## config.mk

```make
export PLATFORM = asap7
export DESIGN_NAME = sync_debounce_bank
export DESIGN_NICKNAME = d
export VERILOG_FILES = /design/src/rtl/sync_debounce_bank_pkg.sv /design/src/rtl/sync_debounce_ch.sv /design/src/rtl/sync_debounce_bank.sv
export SDC_FILE = /design/constraint.sdc
export NUM_CORES = 1
export LEC_CHECK = 0
export BUFFER_PORTS_ARGS = -buffer_cell BUFx2_ASAP7_75t_R
export CORE_MARGIN = 2.5
export CORE_UTILIZATION = 50
export CORNER = BC
export DETAILED_ROUTE_END_ITERATION = 7
export PLACE_DENSITY = 0.81
export REMOVE_ABC_BUFFERS = 1
export SLEW_MARGIN = 40
export SYNTH_ARGS = -nofsm -noshare
export SYNTH_HDL_FRONTEND = slang
export SYNTH_SLANG_ARGS = --single-unit
```

## constraint.sdc

```tcl
# times in ps, capacitances in fF
create_clock -name clk -period 140 [get_ports clk]
set_input_delay 28 -clock clk [delete_from_list [all_inputs] [get_ports clk]]
set_output_delay 28 -clock clk [all_outputs]
set_load 5 [all_outputs]
```

## src/rtl/sync_debounce_bank_pkg.sv

```systemverilog
// Shared helpers for the debounced synchroniser bank: counter sizing and
// parameter legality checks used at elaboration time.
package sync_pkg;

   function automatic int clog2(input int value);
      int result;
      result = 0;
      while ((1 << result) < value) begin
         result = result + 1;
      end
      return result;
   endfunction

   // A stable-count of DEBOUNCE-1 is the largest value ever held, so
   // DEBOUNCE+1 codes is a safe upper bound; never narrower than one bit.
   function automatic int cntWidth(input int debounce);
      int w;
      w = clog2(debounce + 1);
      return (w < 1) ? 1 : w;
   endfunction

   function automatic bit paramsLegal(input int width, input int stages, input int debounce);
      return (width >= 1) && (stages >= 2) && (debounce >= 0);
   endfunction

endpackage

```

## src/rtl/sync_debounce_ch.sv

```systemverilog
// One synchroniser channel: flop chain, optional stability filter and
// registered rise/fall pulses aligned with the first cycle of a new level.
module sync_debounce_ch
   import sync_pkg::*;
#(
   parameter int   STAGES   = 2,
   parameter int   DEBOUNCE = 0,
   parameter logic RST_BIT  = 1'b0
) (
   input  logic clk,
   input  logic reset,
   input  logic sig_i,
   output logic sync_o,
   output logic level_o,
   output logic rise_o,
   output logic fall_o
);

   (* ASYNC_REG = "TRUE", false_path = "true" *) logic [STAGES-1:0] stage_q;
   logic rise_q;
   logic fall_q;
   logic rise_d;
   logic fall_d;

   always_ff @(posedge clk or posedge reset) begin
      if (reset) begin
         stage_q <= {STAGES{RST_BIT}};
      end else begin
         stage_q <= {stage_q[STAGES-2:0], sig_i};
      end
   end

   assign sync_o = stage_q[STAGES-1];

   generate
      if (DEBOUNCE == 0) begin : g_bypass
         // The next sync value is already sitting in the penultimate stage,
         // so the pulse register lands in the same cycle as the new level.
         assign level_o = sync_o;

         always_comb begin
            rise_d = stage_q[STAGES-2] & ~stage_q[STAGES-1];
            fall_d = ~stage_q[STAGES-2] & stage_q[STAGES-1];
         end
      end else begin : g_filter
         localparam int CNT_W = cntWidth(DEBOUNCE);
         localparam logic [CNT_W-1:0] CNT_LAST = CNT_W'(DEBOUNCE - 1);

         logic [CNT_W-1:0] cnt_q;
         logic [CNT_W-1:0] cnt_d;
         logic             level_q;
         logic             level_d;

         always_comb begin
            cnt_d   = cnt_q;
            level_d = level_q;
            rise_d  = 1'b0;
            fall_d  = 1'b0;
            if (sync_o == level_q) begin
               cnt_d = '0;
            end else if (cnt_q == CNT_LAST) begin
               level_d = sync_o;
               cnt_d   = '0;
               rise_d  = sync_o;
               fall_d  = ~sync_o;
            end else begin
               cnt_d = cnt_q + 1'b1;
            end
         end

         always_ff @(posedge clk or posedge reset) begin
            if (reset) begin
               cnt_q   <= '0;
               level_q <= RST_BIT;
            end else begin
               cnt_q   <= cnt_d;
               level_q <= level_d;
            end
         end

         assign level_o = level_q;
      end
   endgenerate

   always_ff @(posedge clk or posedge reset) begin
      if (reset) begin
         rise_q <= 1'b0;
         fall_q <= 1'b0;
      end else begin
         rise_q <= rise_d;
         fall_q <= fall_d;
      end
   end

   assign rise_o = rise_q;
   assign fall_o = fall_q;

endmodule

```

## src/rtl/sync_debounce_bank.sv

```systemverilog
// Bank of WIDTH independent synchroniser/debounce channels. Channels are not
// coherent with each other, so multi-bit buses must not pass through here.
module sync_debounce_bank
   import sync_pkg::*;
#(
   parameter int               WIDTH     = 8,
   parameter int               STAGES    = 2,
   parameter logic [WIDTH-1:0] RESET_VAL = {WIDTH{1'b0}},
   parameter int               DEBOUNCE  = 0
) (
   input  logic             clk,
   input  logic             reset,
   input  logic [WIDTH-1:0] sig_in,
   output logic [WIDTH-1:0] sync_out,
   output logic [WIDTH-1:0] level_out,
   output logic [WIDTH-1:0] rise_out,
   output logic [WIDTH-1:0] fall_out,
   output logic             change_any
);

   generate
      if (!paramsLegal(WIDTH, STAGES, DEBOUNCE)) begin : g_illegal
         $error("sync_debounce_bank: need WIDTH>=1, STAGES>=2, DEBOUNCE>=0");
      end

      for (genvar ch = 0; ch < WIDTH; ch++) begin : g_ch
         sync_debounce_ch #(
            .STAGES   (STAGES),
            .DEBOUNCE (DEBOUNCE),
            .RST_BIT  (RESET_VAL[ch])
         ) u_ch (
            .clk     (clk),
            .reset   (reset),
            .sig_i   (sig_in[ch]),
            .sync_o  (sync_out[ch]),
            .level_o (level_out[ch]),
            .rise_o  (rise_out[ch]),
            .fall_o  (fall_out[ch])
         );
      end
   endgenerate

   assign change_any = |(rise_out | fall_out);

endmodule

```

==> out/metrics.cfg, run 1 <==
[status]
violations = negative setup slack
status = finished with violations

[detailed_routing]
m3WireLength_microns = 196
drt_pass1_iterations = 2
wire_per_inst_microns = 1.543
wirelength_microns = 355
drt_iter0_markers = 13
ant_nets = 0
drc = 0
drt-m2-wl_microns = 94
vias = 1021
via_per_inst = 4.439
wl_m4_microns = 32

[pwr]
power.density_nw_per_um2 = 24810
ir_worst_vdd_mv = 6.687
leakage_nw = 11.15

[floorplanning]
placementRows = 21
dieArea_sq_um = 120.5
die_w_microns = 10.98
io_pins = 43
dieHeight_microns = 10.98
start_util_pct = 53.07
core_area_sq_um = 33.68

[clock_tree]
cts-root-buf = BUFx2
htree_num_levels = 2
clkSinkCount = 32
clock_latency_ps = 36
cts_tree = built
cts_buffers = 5
clk_path_buf_depth = 2
cts.clk_slew.worst_paths_ps = 20

[job]
cap_violations = 0

[setup_path]
crit_path_max_incr_delay_ps = 45
crit_family = simple AND/OR/NAND/NOR gates
startpoint_type = flip-flop
crit_slowest_cell = DFFASRHQNx1
required_ps = 112
path_cells = AND4x1 > AND5x1 > NAND2x1 > BUFx3
rr_startpoint = g_ch[2].u_ch.stage_q[1]$_DFF_PP0_
cp.arrival_ps = 156
worst-path-buf-inv = 1
end_kind = output port
startpoint = g_ch[2].u_ch.fall_o$_DFF_PP0_
worst-path-max-fanout = 2
path_class = reg2out

[yosys]
synth.avg_cell_area_sq_um = 0.1502
synthCells = 119
yosysUniqueCellTypes = 8
netlist_area_sq_um = 17.88
ys_ff_latch = 32
ys_warn_count = 1
yosysSeqAreaShare_pct = 67.86

[timing]
clock_skew_ps = 2.186
maxSlewHeadroom_pct = 86.41
finalSetupViolations = 17
final.period_utilization_pct = 131.4
fmax_mhz = 5435
finalMaxSlewViolations = 0
fin_ws_ps = -43.98
finalHoldViolCount = 0
min_period_ps = 184.0
worst_slew_pin_slew_ps = 43.47
rsz0062_at_grt = true

[finish]
instances_no_fill = 230
drive_gt1_share_pct = 49.47
area_delta_synth_final_pct = 38.66
final_util_pct = 73.59
num-nets-final = 197
diodes = 0

[hold_path]
hold_class = in2async

[placed_design]
dp_hpwl_microns = 272.7
dp.cells = 204
gp_congestion = 0.4722
portBuffers = 42

[global_route]
grt_use_total_pct = 3.520
grt_pass1_vias = 1077
grt_pass1_wl_microns = 513
grt_max_degree = 21
grt_overflow_total = 0

==> kinds of logic (layout without fill, tap and decap cells) <==
logic type / count (synthesis) / count (layout) / synth area share, %
AND/OR/NAND/NOR: 21 / 21 / 10.77
buffers and inverters: 65 / 103 / 21.13
flip-flops: 32 / 32 / 67.86
other: 1 / 32 / 0.2447
==> sequential cells by signal (all words and copies together), names as in the netlist <==
name / count
g_ch.u_ch.stage_q: 16
g_ch.u_ch.rise_o: 8
g_ch.u_ch.fall_o: 8
==> worst reg2reg max path: stages (launching register included) <==
cell	delay (ps)
DFFASRHQNx1	47
INVx2	13
BUFx3	14
BUFx3	11
AND2x2	13
==> timing repair <==
action,CTS,global route
resized for setup,20,48
setup buffers,1,1
hold buffers,16,0
pin swaps,5,2
setup endpoints to repair,17,33
hold endpoints to repair,8,0
==> metal layers <==
metal	track usage, %	part of all wire, %
M3	7.934	55
M6	0	0
M4	1.807	9.0
M7	0	0
M2	4.416	26
M5	3.152	8.7
==> cells in the mapped netlist <==
master	n	share of area [%]
BUFx2	32	13
AND2x2	16	7.8
DFFASRHQNx1	32	68
AND5x1	2	1.3
AND4x1	2	1.1
NAND2x1	1	0.49
INVx1	33	8.1
TIEHIx1	1	0.24
==> cells in the final DEF, fill, tap and decap left out, drive strengths merged <==
| master | count |
|---|---|
| NAND2 | 1 |
| INV | 33 |
| DFFASRHQN | 32 |
| TIEHI | 32 |
| AND4 | 2 |
| AND5 | 2 |
| BUF | 70 |
| AND2 | 16 |
==> cell type report <==
cell class                 count  area, sq um
clock buffer                   8       0.6853
fill                         143        8.894
inverter                      33        1.545
sequential                    32        12.13
timing repair buffer          62        5.876
tap                           42        1.225
multi-input combinational     21        1.925
tie                           32        1.400
==> through the flow <==
stage | total power [mW] | area (sq um) | hold slack, ps | setup TNS [ps] | setup slack [ps]
3_5_place_dp | 0.3890 | 21.36 | 29.19 | -9.312 | -9.312
4_1_cts | 0.6020 | 23.62 | 4.261 | -98.48 | -45.43
2_1_floorplan | 0.3547 | 16.90 | 18.03 | 0 | 3.766
3_3_place_gp | 0.3874 | 21.36 | 29.16 | -8.128 | -8.128
6_report | 0.6151 | 24.79 | 4.773 | -85.57 | -43.98
5_1_grt | 0.6331 | 24.79 | 3.986 | -187.7 | -51.31
==> final timing paths <==
kind | end | depth (start not counted) | slack, ps
max | change_any | 4 | -44
min | g_ch[7].u_ch.stage_q[1]$_DFF_PP0_ | 3 | 5
max reg2reg | g_ch[2].u_ch.fall_o$_DFF_PP0_ | 4 | 28
min reg2reg | g_ch[5].u_ch.stage_q[1]$_DFF_PP0_ | 1 | 35
max in group asynchronous | g_ch[3].u_ch.fall_o$_DFF_PP0_ | 3 | 115
min in group clk | g_ch[0].u_ch.stage_q[0]$_DFF_PP0_ | 3 | 12
==> power breakdown <==
part	leakage (nW)	total, mW	switching, mW	internal [mW]
Combinational	7.02	0.129	0.0711	0.0581
Clock	0.457	0.203	0.105	0.0978
Sequential	3.67	0.283	0.0109	0.272
Total	11.2	0.615	0.187	0.428
Note: power is estimated with default switching activity, not from simulation.
==> inputs of run 2 (changes only) <==
--- a/config.mk
+++ b/config.mk
@@ -9,6 +9,7 @@
 export CORE_MARGIN = 2.5
 export CORE_UTILIZATION = 50
 export CORNER = BC
+export CTS_BUF_LIST = BUFx4_ASAP7_75t_R BUFx8_ASAP7_75t_R
 export DETAILED_ROUTE_END_ITERATION = 7
 export PLACE_DENSITY = 0.81
 export REMOVE_ABC_BUFFERS = 1
==> out/metrics.cfg, run 2 (synthesis gave the netlist of run 1 again) <==
[timing]
finalSetupViolations = 18
rsz0062_at_grt = true
fmax_mhz = 5342
finalMaxSlewViolations = 0
maxSlewHeadroom_pct = 85.38
fin_ws_ps = -47.20
finalHoldViolCount = 0
min_period_ps = 187.2
worst_slew_pin_slew_ps = 46.78
clock_skew_ps = 1.950
final.period_utilization_pct = 133.7

[setup_path]
worst-path-max-fanout = 2
startpoint_type = flip-flop
rrSetupSlack_ps = 37
cp.arrival_ps = 159
rr_startpoint = g_ch[2].u_ch.stage_q[1]$_DFF_PP0_
required_ps = 112
reg2regPathDepth = 3
path_class = reg2out
end_kind = output port
r2r_end = g_ch[2].u_ch.fall_o$_DFF_PP0_

[pwr]
power_mw = 0.6753
leakage_nw = 11.56
ir_worst_vdd_mv = 6.875
power.density_nw_per_um2 = 26850

[detailed_routing]
drt_pass1_iterations = 3
drt-m2-wl_microns = 102
drt_iter0_markers = 5
drc = 0
m3WireLength_microns = 218
wl_m4_microns = 39
via_per_inst = 4.576
ant_nets = 0
wire_per_inst_microns = 1.697
vias = 1057
wirelength_microns = 392

[finish]
final_util_pct = 74.68
regArea_sq_um = 12.13
fillerInstances = 143
num-nets-final = 198
diodes = 0
final_cell_mix = DFFASRHQNx1 (32), TIEHIx1 (32), INVx1 (25), BUFx2 (25), BUFx3 (23)
area_delta_synth_final_pct = 40.70
drive_gt1_share_pct = 50.26
multi_input_area_sq_um = 1.925
largest-register = g_ch.u_ch.stage_q
largest_reg_flops = 16

[clock_tree]
clkSinkCount = 32
htree_num_levels = 2
clock_latency_ps = 40
cts-root-buf = BUFx4
cts_buffers = 5
cts.clk_slew.worst_paths_ps = 14
cts_tree = built
clk_path_buf_depth = 2

[floorplanning]
dieHeight_microns = 10.98
dieArea_sq_um = 120.5
die_w_microns = 10.98
core_area_sq_um = 33.68
io_pins = 43
start_util_pct = 53.07
placementRows = 21

[status]
status = finished with violations
violations = negative setup slack

[hold_path]
hold_class = in2async

[global_route]
grt_use_total_pct = 3.548
grt_max_degree = 21
grt_pass1_vias = 1063
grt_overflow_total = 0
grt_pass1_wl_microns = 519

[placed_design]
dp_hpwl_microns = 272.7
gp_congestion = 0.4722
dp_worst_setup_slack_ps = -9.312
portBuffers = 42

[job]
cap_violations = 0

-- run 2: cell types whose count changed in the layout (fill, tap and decap cells not counted), sizes merged --
cell  delta
BUF      +1
-- run 2: critical path, stage by stage (launching register included) --
cell and delay, ps:
DFFASRHQNx1 44, AND4x1 23, AND5x1 27, NAND2x1 7, BUFx3 17
-- run 2: worst max path at each step --
stage | startpoint | end | slack (ps) | depth (start not counted)
final | g_ch[5].u_ch.rise_o$_DFF_PP0_ | change_any | -47 | 4
after detailed placement | g_ch[3].u_ch.fall_o$_DFF_PP0_ | change_any | -9 | 4
after CTS | g_ch[7].u_ch.rise_o$_DFF_PP0_ | change_any | -47 | 4
after global routing | g_ch[5].u_ch.rise_o$_DFF_PP0_ | change_any | -52 | 4
after global placement | g_ch[5].u_ch.rise_o$_DFF_PP0_ | change_any | -8 | 4
after floorplan | g_ch[0].u_ch.rise_o$_DFF_PP0_ | change_any | 4 | 3
-- run 2: where the power goes --
group / internal [mW] / leakage, nW / total, mW / switching (mW)
Sequential: 0.273 / 3.67 / 0.285 / 0.0113
Clock: 0.151 / 0.685 / 0.258 / 0.108
Combinational: 0.0594 / 7.20 / 0.132 / 0.0728
-- run 2: layer usage --
layer  vias to the layer above  share of wire [%]  track usage, %
M7                           -                  0               0
M6                           0                  0               0
M5                           0                8.2           3.052
M4                          35                9.9           1.478
M3                          79                 56           8.333
M2                         537                 26           4.470
M1                         406                  -               -
-- run 2: metrics by stage --
stage	instances	setup TNS, ps	hold slack (ps)	cell area, sq um
after global routing	231	-219.2	3.314	25.15
after global placement	204	-8.128	29.16	21.36
after detailed placement	204	-9.312	29.19	21.36
after floorplan	118	0	18.03	16.90
final	231	-134.9	2.955	25.15
after CTS	230	-135.5	2.100	24.13
-- run 2: layout make-up --
| class | instances | area share, % |
|---|---|---|
| Sequential cell | 32 | 48.23 |
| Timing Repair Buffer | 63 | 23.94 |
| Tap cell | 42 | 4.870 |
| Clock buffer | 8 | 3.536 |
| Multi-Input combinational cell | 21 | 7.652 |
| Tie cell | 32 | 5.565 |
| Inverter | 33 | 6.203 |
-- run 2: what timing repair did --
item                                    4_1_cts  5_1_grt
gates resized for setup                      33       38
pin swaps                                     4        1
setup buffers                                 2        2
endpoints found under the setup margin       27       28
hold buffers                                 16        0
endpoints found under the hold margin         8        0
==> inputs of run 3 (changes only) <==
--- a/config.mk
+++ b/config.mk
@@ -5,6 +5,7 @@
 export SDC_FILE = /design/constraint.sdc
 export NUM_CORES = 1
 export LEC_CHECK = 0
+export ABC_AREA = 1
 export BUFFER_PORTS_ARGS = -buffer_cell BUFx2_ASAP7_75t_R
 export CORE_MARGIN = 2.5
 export CORE_UTILIZATION = 50
@@ -12,7 +13,6 @@
 export CTS_BUF_LIST = BUFx4_ASAP7_75t_R BUFx8_ASAP7_75t_R
 export DETAILED_ROUTE_END_ITERATION = 7
 export PLACE_DENSITY = 0.81
-export REMOVE_ABC_BUFFERS = 1
 export SLEW_MARGIN = 40
 export SYNTH_ARGS = -nofsm -noshare
 export SYNTH_HDL_FRONTEND = slang
==> constraint.sdc (replaced) <==
# times in ps, capacitances in fF
create_clock -name clk -period 140 [get_ports clk]
set_input_delay 7 -clock clk [delete_from_list [all_inputs] [get_ports clk]]
set_output_delay 7 -clock clk [all_outputs]
set_load 5 [all_outputs]
==> out/metrics.cfg, run 3 <==
[status]
status = finished with violations
violations = negative setup slack

[global_route]
grt_pass1_vias = 1123
use_m3_pct = 7.495
grt_use_total_pct = 3.584
grt_pass1_wl_microns = 542
grt.m2_usage_pct = 4.845
grt-busiest-layer = M3
m4_usage_pct = 3.747
grt_overflow_total = 0
grt_max_degree = 33

[setup_path]
worst-path-max-fanout = 2
end_kind = output port
required_ps = 133
startpoint_type = flip-flop
path_class = reg2out
cp.arrival_ps = 149

[pwr]
ir_worst_vdd_mv = 6.648
leakage_nw = 10.45
power.density_nw_per_um2 = 26070

[floorplanning]
placementRows = 22
core_area_sq_um = 36.25
die_w_microns = 11.18
io_pins = 43
dieArea_sq_um = 124.9
dieHeight_microns = 11.18
start_util_pct = 52.62

[detailed_routing]
wire_per_inst_microns = 1.364
ant_nets = 0
drt_pass1_iterations = 4
via_per_inst = 4.348
drt_iter0_markers = 22
vias = 1087
wirelength_microns = 341
drc = 0

[timing]
finalSetupViolations = 1
finalHoldViolCount = 0
final.period_utilization_pct = 111.5
fmax_mhz = 6408
timing.hold.ws_ps = 1.530
min_period_ps = 156.1
maxSlewHeadroom_pct = 79.01
finalMaxSlewViolations = 0
rsz0062_at_grt = true
fin_ws_ps = -16.07
worst_slew_pin_slew_ps = 67.16
clock_skew_ps = 1.806

[placed_design]
dp.cells = 215
dp_hpwl_microns = 270.1
portBuffers = 42
postPlaceCellArea_sq_um = 22.53
gp_congestion = 0.4803

[yosys]
ys_warn_count = 1
ys_ff_latch = 32
synthTopCellsByArea = DFFASRHQNx1 (64%), BUFx2 (12%), NOR2x1 (9.2%), INVx2 (4.9%), INVx1 (3.9%)
synth_ff_type = DFFASRHQNx1
synth_top_area_cell = DFFASRHQNx1
synthCells = 129
synth.avg_cell_area_sq_um = 0.1478
netlist_area_sq_um = 19.07
synthTopCellsByCount = BUFx2 (32), DFFASRHQNx1 (32), NOR2x1 (20)
synth_top_area_share_pct = 63.61
yosysSeqAreaShare_pct = 63.61
yosysUniqueCellTypes = 10
async_flop_share_pct = 100.0

[finish]
diodes = 0
area_delta_synth_final_pct = 33.71
drive_gt1_share_pct = 47.57
final_area_sq_um = 25.50
layout_commonest_cell = BUFx2
instances_no_fill = 250
largest_reg_flops = 16
largest-register = g_ch.u_ch.stage_q
final_cell_mix = BUFx2 (69), DFFASRHQNx1 (32), TIEHIx1 (32), NOR2x1 (20), INVx1 (17)
num-nets-final = 216

[clock_tree]
cts_tree = built
clock_latency_ps = 39
htree_num_levels = 2
clkSinkCount = 32
cts.clk_slew.worst_paths_ps = 14
clk_path_buf_depth = 2
cts-root-buf = BUFx4
cts_buffers = 5

[hold_path]
hold_class = in2reg

[job]
cap_violations = 0

-- run 3: layer usage --
metal / wire length [microns] / vias to the layer above
M7: 0 / -
M6: 0 / 0
M4: 57 / 26
M5: 21 / 0
M2: 86 / 558
M3: 175 / 62
M1: - / 441
-- run 3: area by class of cell --
class | count | area, sq um
fill | 183 | 10.75
clock buffer | 7 | 0.8602
tap | 44 | 1.283
timing repair buffer | 71 | 5.263
inverter | 33 | 1.677
sequential | 32 | 12.13
tie | 32 | 1.400
multi-input combinational | 31 | 2.887
-- run 3: worst paths after layout --
kind                       slack (ps)                                 to                              start  cells past startpoint
setup / recovery                  -16                         change_any      g_ch[0].u_ch.rise_o$_DFF_PP0_                      5
hold / removal                      2  g_ch[2].u_ch.stage_q[0]$_DFF_PP0_                          sig_in[2]                      4
setup reg to reg                   60      g_ch[2].u_ch.rise_o$_DFF_PP0_  g_ch[2].u_ch.stage_q[1]$_DFF_PP0_                      2
hold reg to reg                    39  g_ch[4].u_ch.stage_q[1]$_DFF_PP0_  g_ch[4].u_ch.stage_q[0]$_DFF_PP0_                      1
max in group asynchronous         121  g_ch[6].u_ch.stage_q[0]$_DFF_PP0_                              reset                      4
min in group asynchronous           3  g_ch[3].u_ch.stage_q[0]$_DFF_PP0_                              reset                      4
-- run 3: through the flow --
step                power [mW]  setup slack (ps)  setup TNS [ps]  utilization [%]
floorplan               0.3849             36.81               0                -
global placement        0.3979             22.43               0            62.15
detailed placement      0.3999             21.44               0            62.15
CTS                     0.6695            -17.26          -17.26            69.75
global route            0.6871            -22.13          -22.13            70.35
finish                  0.6647            -16.07          -16.07            70.35
-- run 3: worst max-delay path, stage by stage, from the launching register on --
cell         delay, ps
DFFASRHQNx1         45
NAND2x1             14
NOR2x1              12
AND2x4              16
NAND2x2              8
BUFx6f              14
-- run 3: kinds of logic after synthesis --
| family | synth area share (%) |
|---|---|
| buffers and inverters | 21.02 |
| other | 0.2294 |
| DFF | 63.61 |
| and+or+nand+nor | 15.14 |
-- run 3: where the power goes --
group | total, mW | switching (mW) | internal, mW
Combinational | 0.120 | 0.0747 | 0.0457
Sequential | 0.289 | 0.0158 | 0.273
Clock | 0.255 | 0.106 | 0.149
Total | 0.665 | 0.196 | 0.468
-- run 3: timing repair --
action,in CTS,in global routing
pin swaps,7,5
endpoints found under the setup margin,1,1
hold endpoints to repair,40,3
gates resized for setup,3,0
setup buffers,0,0
hold buffers,25,3
